--- config.mk ---
export PLATFORM = asap7
export DESIGN_NAME = if_id_hazard_ctrl
export DESIGN_NICKNAME = d
export VERILOG_FILES = /design/src/rtl/if_id_hazard_ctrl.sv
export SDC_FILE = /design/constraint.sdc
export NUM_CORES = 1
export LEC_CHECK = 0
export ABC_CLOCK_PERIOD_IN_PS = 265
export BUFFER_PORTS_ARGS = -buffer_cell BUFx2_ASAP7_75t_R
export CAP_MARGIN = 15
export CELL_PAD_IN_SITES_DETAIL_PLACEMENT = 1
export CELL_PAD_IN_SITES_GLOBAL_PLACEMENT = 1
export CORE_MARGIN = 3
export CORE_UTILIZATION = 42
export CORNER = BC
export DETAILED_ROUTE_END_ITERATION = 10
export GPL_TIMING_DRIVEN = 0
export PLACE_DENSITY_LB_ADDON = 0.12
export RECOVER_POWER = 25
export SETUP_SLACK_MARGIN = 20.0
export SYNTH_ARGS = -nofsm -noshare
export SYNTH_HDL_FRONTEND = slang
export SYNTH_SLANG_ARGS = --single-unit
--- constraint.sdc ---
# times in ps, capacitances in fF
create_clock -name clk -period 265 [get_ports clk]
set_input_delay 26.5 -clock clk [delete_from_list [all_inputs] [get_ports clk]]
set_output_delay 26.5 -clock clk [all_outputs]
set_load 10 [all_outputs]
--- src/rtl/if_id_hazard_ctrl.sv ---
// if_id_hazard_ctrl: pipeline sequencing controller for the five-stage LC-3b core.
// Decides per cycle which pipeline registers load, when the front end is flushed,
// and when nops are injected into IF/ID or ID/EX. It tracks an indirect-branch
// wait state with a watchdog, and keeps two debug counters.
module if_id_hazard_ctrl #(
  parameter int unsigned IND_TIMEOUT = 8
) (
  input  logic        clk,
  input  logic        reset,
  input  logic        icache_stall,
  input  logic        dcache_stall,
  input  logic        load_use,
  input  logic        mispredict,
  input  logic        indirect_in_id,
  input  logic        indirect_resolved,
  output logic        load_pc,
  output logic        load_if_id,
  output logic        load_id_ex,
  output logic        load_ex_mem,
  output logic        load_mem_wb,
  output logic        flush,
  output logic        branch_stall,
  output logic        bubble_id_ex,
  output logic        ind_timeout,
  output logic [15:0] stall_cycles,
  output logic [7:0]  flush_count
);

  typedef enum logic {
    RUN      = 1'b0,
    IND_WAIT = 1'b1
  } state_t;

  // The wait counter exits IND_WAIT on the cycle it holds this value.
  localparam logic [3:0] WAIT_LAST = 4'(IND_TIMEOUT - 1);

  state_t      state_q, state_d;
  logic        pend_mp_q, pend_mp_d;
  logic [3:0]  wait_cnt_q, wait_cnt_d;
  logic        ind_timeout_q, ind_timeout_d;
  logic [15:0] stall_cycles_q, stall_cycles_d;
  logic [7:0]  flush_count_q, flush_count_d;
  logic        mp;

  // A mispredict seen while frozen is remembered and acted on once the freeze lifts.
  assign mp = mispredict | pend_mp_q;

  // Prioritised hazard resolution: outputs and control-state next values.
  always_comb begin
    load_pc       = 1'b1;
    load_if_id    = 1'b1;
    load_id_ex    = 1'b1;
    load_ex_mem   = 1'b1;
    load_mem_wb   = 1'b1;
    flush         = 1'b0;
    branch_stall  = 1'b0;
    bubble_id_ex  = 1'b0;
    state_d       = state_q;
    pend_mp_d     = pend_mp_q;
    wait_cnt_d    = wait_cnt_q;
    ind_timeout_d = ind_timeout_q;

    if (reset) begin
      load_pc     = 1'b0;
      load_if_id  = 1'b0;
      load_id_ex  = 1'b0;
      load_ex_mem = 1'b0;
      load_mem_wb = 1'b0;
    end else if (dcache_stall) begin
      // Whole pipeline frozen; state and wait counter hold.
      load_pc     = 1'b0;
      load_if_id  = 1'b0;
      load_id_ex  = 1'b0;
      load_ex_mem = 1'b0;
      load_mem_wb = 1'b0;
      pend_mp_d   = pend_mp_q | mispredict;
    end else if (mp) begin
      // Redirect wins over everything else, including a pending indirect.
      flush      = 1'b1;
      pend_mp_d  = 1'b0;
      wait_cnt_d = 4'd0;
      state_d    = RUN;
    end else if (state_q == IND_WAIT) begin
      branch_stall = 1'b1;
      load_pc      = 1'b0;
      wait_cnt_d   = wait_cnt_q + 4'd1;
      if (indirect_resolved) begin
        load_pc      = 1'b1;
        branch_stall = 1'b0;
        state_d      = RUN;
      end else if (wait_cnt_q == WAIT_LAST) begin
        ind_timeout_d = 1'b1;
        state_d       = RUN;
      end
    end else if (load_use) begin
      load_pc      = 1'b0;
      load_if_id   = 1'b0;
      bubble_id_ex = 1'b1;
    end else if (indirect_in_id && !indirect_resolved) begin
      branch_stall = 1'b1;
      load_pc      = 1'b0;
      wait_cnt_d   = 4'd0;
      state_d      = IND_WAIT;
    end else if (icache_stall) begin
      // IF/ID zeroes its own input while the fetch is incomplete.
      load_pc = 1'b0;
    end
  end

  // Debug counters: saturating stall count, wrapping flush count.
  always_comb begin
    stall_cycles_d = stall_cycles_q;
    flush_count_d  = flush_count_q;
    if (!load_pc && !reset && (stall_cycles_q != 16'hFFFF)) begin
      stall_cycles_d = stall_cycles_q + 16'd1;
    end
    if (flush) begin
      flush_count_d = flush_count_q + 8'd1;
    end
  end

  // State register; reset discards any pending mispredict or indirect wait.
  always_ff @(posedge clk) begin
    if (reset) begin
      state_q        <= RUN;
      pend_mp_q      <= 1'b0;
      wait_cnt_q     <= 4'd0;
      ind_timeout_q  <= 1'b0;
      stall_cycles_q <= 16'd0;
      flush_count_q  <= 8'd0;
    end else begin
      state_q        <= state_d;
      pend_mp_q      <= pend_mp_d;
      wait_cnt_q     <= wait_cnt_d;
      ind_timeout_q  <= ind_timeout_d;
      stall_cycles_q <= stall_cycles_d;
      flush_count_q  <= flush_count_d;
    end
  end

  assign ind_timeout  = ind_timeout_q;
  assign stall_cycles = stall_cycles_q;
  assign flush_count  = flush_count_q;

endmodule

After elaboration in Yosys (flattened, before gate mapping)
Cells that the tools add are included.
{"block": "word_totals", "reg_bits": 31, "out_inout_bits": 33, "word_cells": 66}
{"block": "classes", "addsub": 3, "eq_ne": 3, "mux": 40, "n_bitwise": 4, "reduce_logical": 10}
{"operator": "two-way mux 1 bit", "count": 36}
{"operator": "adder 16 x 1 -> 16 bit (second input constant)", "count": 1}
{"operator": "two-way mux 4 bit", "count": 4}
{"operator": "!= test 16 bit (second input constant)", "count": 1}
{"operator": "adder 8 x 1 -> 8 bit (second input constant)", "count": 1}
{"operator": "AND reduction 5 bit", "count": 1}
{"operator": "adder 4 x 1 -> 4 bit (second input constant)", "count": 1}
{"operator": "equality test 4 x 3 -> 1 bit (second input constant)", "count": 1}
{"operator": "logical AND 1 bit", "count": 3}
{"operator": "logical NOT 1 bit", "count": 3}
{"operator": "!= test 3 x 1 -> 1 bit (second input constant)", "count": 1}
{"operator": "NOT 1 bit", "count": 3}
{"operator": "AND reduction 3 bit", "count": 1}
{"operator": "nonzero test 3 bit", "count": 1}
{"operator": "nonzero test 2 bit", "count": 1}
{"operator": "OR 1 bit", "count": 1}

Longest topological paths before layout
Gate-level depths: netlist (run 1).
{"block": "depth", "word_depth": 11, "ltp_mapped": 8, "depth_no_buf": 6}

Worst setup path after synthesis (run 1)
Ideal clock, no wire load.
{"block": "synth_path", "kind": "reg2reg", "from": "reg stall_cycles_q[1] (netlist: stall_cycles[1])", "to": "reg stall_cycles_q[14] (netlist: stall_cycles[14])", "setup_time_ps": 14.9, "arrival_time_ps": 205.6, "t_required_ps": 250.1, "path_slack_ps": 44.4, "path_stages_with_launch": 7, "period_less_slack_ps": 220.6, "path_cell_list": "DFFHQNx1 > OR3x2 > OR5x2 > OR3x1 > OR4x2 > XNOR2x1 > AND2x4"}
{"block": "synth_between", "elab_chain_len": 2, "word_cells_on_any_way": 3, "cone_classes": "add/sub: 1; eq/ne: 1; reduce/logical: 1"}
{"element": "from (decl)", "line": "41", "rtl": "logic [15:0] stall_cycles_q, stall_cycles_d;"}
{"element": "from (signal assigned)", "line": "136", "rtl": "stall_cycles_q <= stall_cycles_d;"}
{"element": "parallel branches: the longest is 2 deep, another holds adder 16 x 1 -> 16 bit"}
Several ways; the timed one is not identified.
A chain may end at the register's enable or synchronous reset.

Worst setup path in the final report (run 1)
{"block": "layout_path", "from": "reg stall_cycles_q[1] (netlist: stall_cycles[1])", "to": "reg stall_cycles_q[8] (netlist: stall_cycles[8])"}
Same word-level chain as after synthesis.

==> key figures, run 1 <==
Worst setup path
  • Slowest stage delay, CP: 48 ps
  • CP startpoint: stall_cycles[1]
  • Worst Path Arrival: 254 ps
  • Max FO, Critical Path: 8
  • Startpoint Class: flip-flop
  • Worst path cell trace: OR3x2 -> OR5x2 -> NOR2x2 -> OR5x1 -> OR3x1 -> AND3x1
  • Slowest-stage cell, CP: DFFHQNx1
  • Worst path required time: 294 ps
  • Crit path capture type: flip-flop
  • Worst R2R Start: stall_cycles[1]
  • WS Path Type: flip-flop to flip-flop

Cells and area
  • Layout area overhead: 22.6%
  • Antenna cells: 0
  • # nets final: 237
  • Share of layout cells above drive strength 1: 38.7%

Logic synthesis
  • Largest area contributor in the netlist: DFFHQNx1
  • Post-synth net total: 190
  • Dominant cells by area after synthesis: DFFHQNx1 (40%), AND3x1 (7.7%), INVx1 (6.2%), NAND2x1 (4.6%), OAI21x1 (4.6%)
  • Distinct cells, synth: 28
  • Yosys warnings: 1
  • Top-count cell post-synth: INVx1
  • Post-Syn Area: 22.6 um^2
  • Async set-reset flop share out of synthesis: 0%
  • Syn_area_per_cell: 0.124 um^2
  • Seq/Total Area, Yosys: 40.0%
  • Register bit total from synthesis: 31
  • Commonest cells in the netlist: INVx1 (32), DFFHQNx1 (31), AND3x1 (20), NAND2x1 (12), OR3x1 (10)
  • Ys flop type: DFFHQNx1
  • Share of the synthesized area in the top cell type: 40.0%
  • Post-synthesis instance total: 182

Routing
  • Vias: 1648
  • WL/cell: 1.87 um
  • Routed length on M3: 248 um
  • First-pass DRT Iterations: 2
  • DRC viols: 0
  • Via-per-instance ratio: 5.84
  • M4 wire len: 68 um
  • DRT iter0 DRCs: 46
  • Routed Antenna Nets: 0
  • WL M2: 190 um
  • Routed wire length: 528 um

Power and ir drop
  • Leak Pwr: 17.2 nW
  • Peak supply drop: 3260 uV
  • Power, Total: 0.000389 W
  • Power per cell area: 14000 nW/um^2

Placement
  • Number of I/O port buffers: 40
  • Pre-CTS setup slack: 38.6 ps
  • RePlAce Congestion: 0.528
  • Post-DP HPWL: 446 um

Timing
  • Top achievable clock speed: 4.46 GHz
  • Final Hold Viols: 0
  • Setup TNS: 0 ps
  • RSZ-0062 raised after global routing: false
  • Worst slew margin: 85.3%
  • Period utilization: 84.6%
  • Worst-case hold slack: 4.23 ps
  • Final Setup Violations: 0
  • Min Clock Period, post-route: 224 ps
  • Worst-Margin Slew: 47.0 ps
  • Worst Skew: 3.66 ps
  • Final setup margin: 40.7 ps
  • Slew Viols, Final: 0

Clocking
  • Clk buf depth: 2
  • CTS H-Tree Depth: 2
  • Clk Tree Root Cell: BUFx2
  • Hold-fix buffers, CTS: 0
  • TritonCTS clock tree: done
  • Worst skew pair latency: 38 ps
  • TritonCTS buffer count: 5
  • Postcts setup bufs: 0
  • Total clock sinks: 31
  • Post-CTS sizing: 0
  • Clock Pin Slew Worst Setup and Hold Paths: 22 ps

GRT
  • First-pass GRT wire length: 828 um
  • Vias in the first global route: 1675
  • Total GRT Usage: 3.62%
  • Pin count of the biggest net entering global routing: 11
  • Overflow after GRT: 0

Worst hold path
  • Min-delay src: dcache_stall
  • Hold Crit Class: input pin to flip-flop

Die
  • Core area: 51.2 um^2
  • Die H: 13.3 um
  • Initial core utilization: 44.2%
  • Die ar.: 178 um^2
  • Ports: 41
  • Die width: 13.3 um
  • FP Rows: 26

Run status
  • Status: finished, final reports clean

Run
  • Max-cap violations: 0
stage by stage:
| stage | cell area, um^2 | std cells | util [%] |
|---|---|---|---|
| floorplan | 22.6 | 182 | - |
| global placement | 27.0 | 274 | 52.8 |
| detailed placement | 27.0 | 274 | 52.8 |
| CTS | 27.8 | 282 | 54.4 |
| global route | 27.7 | 282 | 54.2 |
| finish | 27.7 | 282 | 54.2 |
report_power, final:
| part | internal (W) | switching, W |
|---|---|---|
| Combinational | 0.0000287 | 0.0000458 |
| Sequential | 0.000184 | 0.00000377 |
| Clock | 0.0000618 | 0.0000646 |
worst max-delay path: cells and delay by family (launching register included):
| family | cells | cell delay, ps |
|---|---|---|
| and+or+nand+nor | 6 | 166 |
| DFF | 1 | 48 |
registers in the layout (all words and copies together), names as in the netlist:
register / flops
pend_mp_q: 1
wait_cnt_q: 4
ind_timeout: 1
state_q: 1
flush_count: 8
stall_cycles: 16
path summary, 6_finish.rpt:
check / to / slack, ps / cells past startpoint
worst min-delay path: pend_mp_q / 4 / 2
worst min register to register: stall_cycles[9] / 39 / 1
worst max-delay path: stall_cycles[8] / 41 / 6
worst max register to register: stall_cycles[8] / 41 / 6
final cells by class:
cell class,instances,area [um^2]
Clock buffer,7,0.714
Clock inverter,1,0.0729
Inverter,33,1.44
Multi-Input combinational cell,111,11.5
Tap cell,52,1.52
Timing Repair Buffer,40,2.92
Sequential cell,31,9.04
Fill cell,397,23.5
Buffer,7,0.539
logic make-up (layout without fill, tap and decap cells):
family          Yosys count  after routing  synth area share [%]
compound gates           25             25                  12.0
buf+inv                  40             88                  8.90
simple gates             78             78                  33.3
flops                    31             31                  40.0
xor+xnor                  8              8                  5.80
placed cells by master (no fill, tap or decap), types with 3 or more instances in the layout:
master / count
AND3x1: 20
INVx1: 33
NAND2x1: 12
OA21x2: 3
AO21x1: 6
BUFx2: 50
OR3x1: 10
OAI21x1: 9
DFFHQNx1: 31
AOI21x1: 5
XNOR2x2: 6
NOR2x1: 4
OR2x2: 6
OR4x2: 6
OR5x1: 5
AND2x2: 6
per-layer routing:
layer	vias up	GRT usage (%)	part of all wire (%)
M7	-	0	0
M1	693	-	-
M6	0	0	0
M5	0	1.17	4.0
M4	25	2.99	13
M2	865	6.63	36
M3	65	6.96	47
(Power assumes the default switching activity.)
==> inputs of run 2 (changes only) <==
Settings changed: ABC_CLOCK_PERIOD_IN_PS 265 to 180, CORE_UTILIZATION 42 to 37.
Clock period 265 ps to 180 ps, I/O delays scaled along.
==> key figures, run 2 (synthesized netlist as in run 1, its figures left out) <==
Cells and area
  • Antenna cells: 0 (unchanged)
  • Commonest non-fill, non-tap cells in the layout: BUFx2 (46), INVx1 (32), DFFHQNx1 (31) (was BUFx2 (50), INVx1 (33), DFFHQNx1 (31))
  • Largest register FFs: 16 (unchanged)
  • Share of layout cells above drive strength 1: 47.9% (was 38.7%)
  • Most common cell after layout, fill and taps aside: BUFx2 (unchanged)
  • Finished Layout Cells: 315 (was 282)
  • # nets final: 267 (was 237)
  • Finished Core Util: 54.1% (was 54.2%)
  • Layout area overhead: 40.7% (was 22.6%)
  • Final Instance Area: 31.8 um^2 (was 27.7 um^2)

Worst setup path
  • WS Path Type: flip-flop to flip-flop (unchanged)
  • R2R setup slack: -36 ps (was 41 ps)
  • Worst path cell trace: OR3x2 -> OR5x2 -> OR3x1 -> OR4x2 -> XNOR2x1 -> AND2x4 (was OR3x2 -> OR5x2 -> NOR2x2 -> OR5x1 -> OR3x1 -> AND3x1)
  • R2R depth: 6 (unchanged)
  • Startpoint Class: flip-flop (unchanged)
  • Crit path to: stall_cycles[14] (was stall_cycles[8])
  • Worst Path Arrival: 246 ps (was 254 ps)
  • Slowest stage delay, CP: 48 ps (about the same)
  • End of the worst register-to-register path: stall_cycles[14] (was stall_cycles[8])
  • Crit path capture type: flip-flop (unchanged)
  • Max FO, Critical Path: 5 (was 8)
  • Worst path required time: 210 ps (was 294 ps)
  • Worst R2R Start: stall_cycles[2] (was stall_cycles[1])
  • Slowest-stage cell, CP: OR5x2 (was DFFHQNx1)
  • CP startpoint: stall_cycles[2] (was stall_cycles[1])

Die
  • Ports: 41 (unchanged)
  • Die ar.: 191 um^2 (was 178 um^2)
  • Die width: 13.8 um (was 13.3 um)
  • Die H: 13.8 um (was 13.3 um)
  • Initial core utilization: 38.5% (was 44.2%)
  • FP Rows: 28 (was 26)
  • Core area: 58.8 um^2 (was 51.2 um^2)

GRT
  • First-pass GRT wire length: 905 um (was 828 um)
  • Overflow after GRT: 0 (unchanged)
  • Vias in the first global route: 1767 (was 1675)
  • Pin count of the biggest net entering global routing: 11 (unchanged)
  • Total GRT Usage: 3.63% (was 3.62%)

Timing
  • Worst-case hold slack: 2.13 ps (was 4.23 ps)
  • Slew Viols, Final: 0 (unchanged)
  • Worst slew margin: 85.3% (about the same)
  • Final Setup Violations: 18 (was 0)
  • Min Clock Period, post-route: 216 ps (was 224 ps)
  • Worst-Margin Slew: 47.0 ps (about the same)
  • RSZ-0062 raised after global routing: true (was false)
  • Worst Skew: 2.89 ps (was 3.66 ps)
  • Period utilization: 120% (was 84.6%)
  • Top achievable clock speed: 4.63 GHz (was 4.46 GHz)
  • Final setup margin: -36.0 ps (was 40.7 ps)
  • Final Hold Viols: 0 (unchanged)

Run
  • Max-cap violations: 0 (unchanged)

Clocking
  • Clock Pin Slew Worst Setup and Hold Paths: 22 ps (about the same)
  • CTS H-Tree Depth: 2 (unchanged)
  • Total clock sinks: 31 (unchanged)
  • Worst skew pair latency: 37 ps (was 38 ps)
  • Clk Tree Root Cell: BUFx2 (unchanged)
  • Clk buf depth: 2 (unchanged)
  • TritonCTS clock tree: done (unchanged)
  • TritonCTS buffer count: 5 (unchanged)

Power and ir drop
  • Power per cell area: 19900 nW/um^2 (was 14000 nW/um^2)
  • Switching Share: 28.0% (was 29.4%)
  • Leak Pwr: 23.2 nW (was 17.2 nW)
  • Peak supply drop: 3970 uV (was 3260 uV)
  • Comb power frac: 28.6% (was 19.2%)
  • Int Pwr: 0.000456 W (was 0.000274 W)
  • Part of the power in registers: 43.5% (was 48.3%)
  • Net Switching: 0.000177 W (was 0.000114 W)
  • Clk pwr share: 27.8% (was 32.5%)

Run status
  • Violated checks: negative setup slack
  • Status: finished with violations (was finished, final reports clean)

Routing
  • Via-per-instance ratio: 5.73 (was 5.84)
  • WL M2: 205 um (was 190 um)
  • Vias: 1806 (was 1648)
  • WL/cell: 1.82 um (was 1.87 um)
  • First-pass DRT Iterations: 2 (unchanged)
  • Routed Antenna Nets: 0 (unchanged)
  • Routed wire length: 574 um (was 528 um)
  • M4 wire len: 77 um (was 68 um)
  • DRC viols: 0 (unchanged)
  • Routed length on M3: 269 um (was 248 um)
  • DRT iter0 DRCs: 62 (was 46)

Placement
  • Cells after DPL: 278 (was 274)
  • RePlAce Congestion: 0.531 (was 0.528)
  • Number of I/O port buffers: 40 (unchanged)
  • Area post-placement: 27.3 um^2 (was 27.0 um^2)
  • Post-DP HPWL: 438 um (was 446 um)

Worst hold path
  • Min-delay src: dcache_stall (unchanged)
  • Hold Crit Class: input pin to flip-flop (unchanged)
  • Hold path depth: 3 (was 2)
-- run 2: cell types whose count changed in the layout (fill, tap and decap cells not counted), moves of 2 or more --
| cell | previous run | this run |
|---|---|---|
| AND3x4 | 0 | 2 |
| OR2x6 | 0 | 2 |
| BUFx12f | 0 | 2 |
| OR2x2 | 6 | 4 |
| AND3x1 | 20 | 18 |
| BUFx3 | 2 | 26 |
| BUFx6f | 0 | 8 |
| BUFx2 | 50 | 46 |
-- run 2: how the worst min path moves through the flow --
stage	slack [ps]	to
global route	-0.04	wait_cnt_q[0]
global placement	38	pend_mp_q
CTS	2	wait_cnt_q[0]
detailed placement	38	pend_mp_q
floorplan	17	pend_mp_q
finish	2	wait_cnt_q[0]
-- run 2: worst max-delay path: cells and delay by family, from the launching register on --
| family | cells | cell delay, ps |
|---|---|---|
| flops | 1 | 45 |
| xor+xnor | 1 | 11 |
| simple gates | 5 | 152 |
-- run 2: cell type report --
type,count,area [um^2]
tap,56,1.63
fill,453,27.0
buffer,7,0.612
clock buffer,7,0.714
multi-input combinational,111,12.0
inverter,33,1.46
timing repair buffer,70,6.34
sequential,31,9.04
-- run 2: per-layer routing --
metal,global-route usage (%),vias to the layer above,share of wire (%)
M1,-,753,-
M2,6.96,953,36
M3,6.96,79,47
M4,2.78,21,13
M5,1.06,0,3.7
M6,0,0,0
M7,0,-,0
-- run 2: timing repair --
action	in CTS	in global routing
pin swaps	18	29
gates resized for setup	22	7
hold buffers	1	0
setup buffers	15	14
setup endpoints to repair	25	29
hold endpoints to repair	1	0
-- run 2: through the flow --
| step | TNS, ps | worst slack [ps] | total power (W) |
|---|---|---|---|
| 4_1_cts | -376 | -35.2 | 0.000608 |
| 3_3_place_gp | -511 | -41.8 | 0.000401 |
| 6_report | -391 | -36.0 | 0.000633 |
| 2_1_floorplan | -363 | -36.8 | 0.000382 |
| 5_1_grt | -492 | -40.6 | 0.000650 |
| 3_5_place_dp | -545 | -43.8 | 0.000402 |
-- run 2: power by group through the flow --
stage / combinational [W] / clock, W / sequential [W]
6_report: 0.000181 / 0.000176 / 0.000275
5_1_grt: 0.000187 / 0.000187 / 0.000276
4_1_cts: 0.000152 / 0.000180 / 0.000275
3_5_place_dp: 0.000115 / 0 / 0.000287
3_3_place_gp: 0.000114 / 0 / 0.000287
2_1_floorplan: 0.0000954 / 0 / 0.000287
==> inputs of run 3 (changes only) <==
Settings changed: CELL_PAD_IN_SITES_DETAIL_PLACEMENT 1 to default, CELL_PAD_IN_SITES_GLOBAL_PLACEMENT 1 to default, CORE_UTILIZATION 37 to 49.
==> key figures, run 3 (synthesized netlist as in run 1, its figures left out) <==
Timing
  • Top achievable clock speed: 4.73 GHz (was 4.63 GHz)
  • RSZ-0062 raised after global routing: true (unchanged)
  • Worst slew margin: 85.0% (was 85.3%)
  • Final Hold Viols: 0 (unchanged)
  • Worst Skew: 2.87 ps (was 2.89 ps)
  • Slew Viols, Final: 0 (unchanged)
  • Final setup margin: -31.3 ps (was -36.0 ps)
  • Final Setup Violations: 17 (was 18)
  • Worst-Margin Slew: 48.0 ps (was 47.0 ps)
  • Min Clock Period, post-route: 211 ps (was 216 ps)
  • Period utilization: 117% (was 120%)

Cells and area
  • Commonest non-fill, non-tap cells in the layout: BUFx2 (46), INVx1 (32), DFFHQNx1 (31) (unchanged)
  • Antenna cells: 0 (unchanged)
  • Largest register FFs: 16 (unchanged)
  • # nets final: 265 (was 267)
  • Finished Core Util: 71.5% (was 54.1%)
  • Share of layout cells above drive strength 1: 47.1% (was 47.9%)
  • Layout area overhead: 38.3% (was 40.7%)
  • Most common cell after layout, fill and taps aside: BUFx2 (unchanged)
  • Finished Layout Cells: 305 (was 315)

Clocking
  • TritonCTS buffer count: 5 (unchanged)
  • Total clock sinks: 31 (unchanged)
  • Clk buf depth: 2 (unchanged)
  • Clk Tree Root Cell: BUFx2 (unchanged)
  • TritonCTS clock tree: done (unchanged)
  • Clock Pin Slew Worst Setup and Hold Paths: 21 ps (was 22 ps)
  • CTS H-Tree Depth: 2 (unchanged)
  • Worst skew pair latency: 37 ps (about the same)

Placement
  • RePlAce Congestion: 0.526 (was 0.531)
  • Number of I/O port buffers: 40 (unchanged)
  • Post-DP HPWL: 407 um (was 438 um)
  • Cells after DPL: 270 (was 278)

GRT
  • Vias in the first global route: 1696 (was 1767)
  • Pin count of the biggest net entering global routing: 11 (unchanged)
  • Overflow after GRT: 0 (unchanged)
  • Total GRT Usage: 4.10% (was 3.63%)
  • First-pass GRT wire length: 862 um (was 905 um)

Routing
  • Routed length on M3: 265 um (was 269 um)
  • Routed Antenna Nets: 0 (unchanged)
  • Routed wire length: 553 um (was 574 um)
  • DRC viols: 0 (unchanged)
  • Vias: 1824 (was 1806)
  • WL/cell: 1.81 um (was 1.82 um)
  • Via-per-instance ratio: 5.98 (was 5.73)
  • WL M2: 182 um (was 205 um)
  • M4 wire len: 87 um (was 77 um)
  • First-pass DRT Iterations: 4 (was 2)
  • DRT iter0 DRCs: 42 (was 62)

Die
  • Initial core utilization: 51.7% (was 38.5%)
  • Die width: 12.8 um (was 13.8 um)
  • FP Rows: 24 (was 28)
  • Core area: 43.7 um^2 (was 58.8 um^2)
  • Die H: 12.8 um (was 13.8 um)
  • Ports: 41 (unchanged)
  • Die ar.: 164 um^2 (was 191 um^2)

Worst setup path
  • Worst R2R Start: stall_cycles[0] (was stall_cycles[2])
  • Worst path cell trace: OR3x2 -> OR5x2 -> OR3x1 -> OR4x2 -> XNOR2x1 -> AND2x4 (unchanged)
  • Slowest stage delay, CP: 48 ps (about the same)
  • Slowest-stage cell, CP: OR5x2 (unchanged)
  • Crit path capture type: flip-flop (unchanged)
  • Max FO, Critical Path: 5 (unchanged)
  • Startpoint Class: flip-flop (unchanged)
  • Worst path required time: 212 ps (was 210 ps)
  • CP startpoint: stall_cycles[0] (was stall_cycles[2])
  • WS Path Type: flip-flop to flip-flop (unchanged)
  • Worst Path Arrival: 243 ps (was 246 ps)

Run status
  • Violated checks: negative setup slack (unchanged)
  • Status: finished with violations (unchanged)

Power and ir drop
  • Power per cell area: 19900 nW/um^2 (about the same)
  • Peak supply drop: 4750 uV (was 3970 uV)
  • Leak Pwr: 22.5 nW (was 23.2 nW)

Worst hold path
  • Min-delay src: dcache_stall (unchanged)
  • Hold Crit Class: input pin to flip-flop (unchanged)

Run
  • Max-cap violations: 0 (unchanged)
run 3: cell types whose count changed in the layout (fill, tap and decap cells not counted):
cell,change
OR2x6,-1
NAND2x1,+1
OR2x2,+1
NAND2x2,-1
BUFx3,-2
run 3: through the flow:
step | TNS (ps) | instance area, um^2 | power, W | hold slack [ps] | setup slack (ps)
finish | -360 | 31.3 | 0.000623 | 4.98 | -31.3
global route | -409 | 31.3 | 0.000637 | 3.57 | -32.5
CTS | -342 | 30.2 | 0.000585 | 2.95 | -29.0
detailed placement | -531 | 27.0 | 0.000401 | 37.6 | -43.3
global placement | -494 | 27.0 | 0.000400 | 37.4 | -41.2
floorplan | -363 | 22.7 | 0.000382 | 17.5 | -36.8
run 3: layout make-up:
| type | instances | area, um^2 |
|---|---|---|
| fill | 233 | 12.5 |
| multi-input combinational | 111 | 11.9 |
| sequential | 31 | 9.04 |
| timing repair buffer | 68 | 6.17 |
| inverter | 33 | 1.46 |
| tap | 48 | 1.40 |
| clock buffer | 7 | 0.714 |
| buffer | 7 | 0.612 |
run 3: timing repair:
item                                   CTS  global route
setup endpoints to repair               25            27
setup buffers                           18             9
endpoints found under the hold margin    1             0
pin swaps                               13            13
hold buffers                             1             0
resized for setup                       20             9
run 3: report_power, final:
part	leakage [nW]	internal, W	switching (W)
clock	0.533	0.0000880	0.0000871
combinational	16.8	0.0000903	0.0000819
sequential	5.10	0.000271	0.00000448
run 3: path summary, 6_finish.rpt:
| kind | end | slack (ps) | cells past startpoint |
|---|---|---|---|
| setup / recovery | stall_cycles[14] | -31 | 6 |
| hold / removal | wait_cnt_q[0] | 5 | 3 |
| setup reg to reg | stall_cycles[14] | -31 | 6 |
| hold reg to reg | stall_cycles[15] | 42 | 1 |
run 3: routing by layer:
metal,share of wire (%),vias up,GRT usage (%)
M1,-,748,-
M2,33,964,7.27
M3,48,90,7.96
M4,16,22,3.70
M5,3.1,0,1.18
M6,0,0,0
M7,0,-,0
run 3: critical path, delay by kind of cell, from the launching register on:
kind / cells / cell delay [ps]
and+or+nand+nor: 5 / 152
DFF: 1 / 42
xor gates and xnor gates: 1 / 11
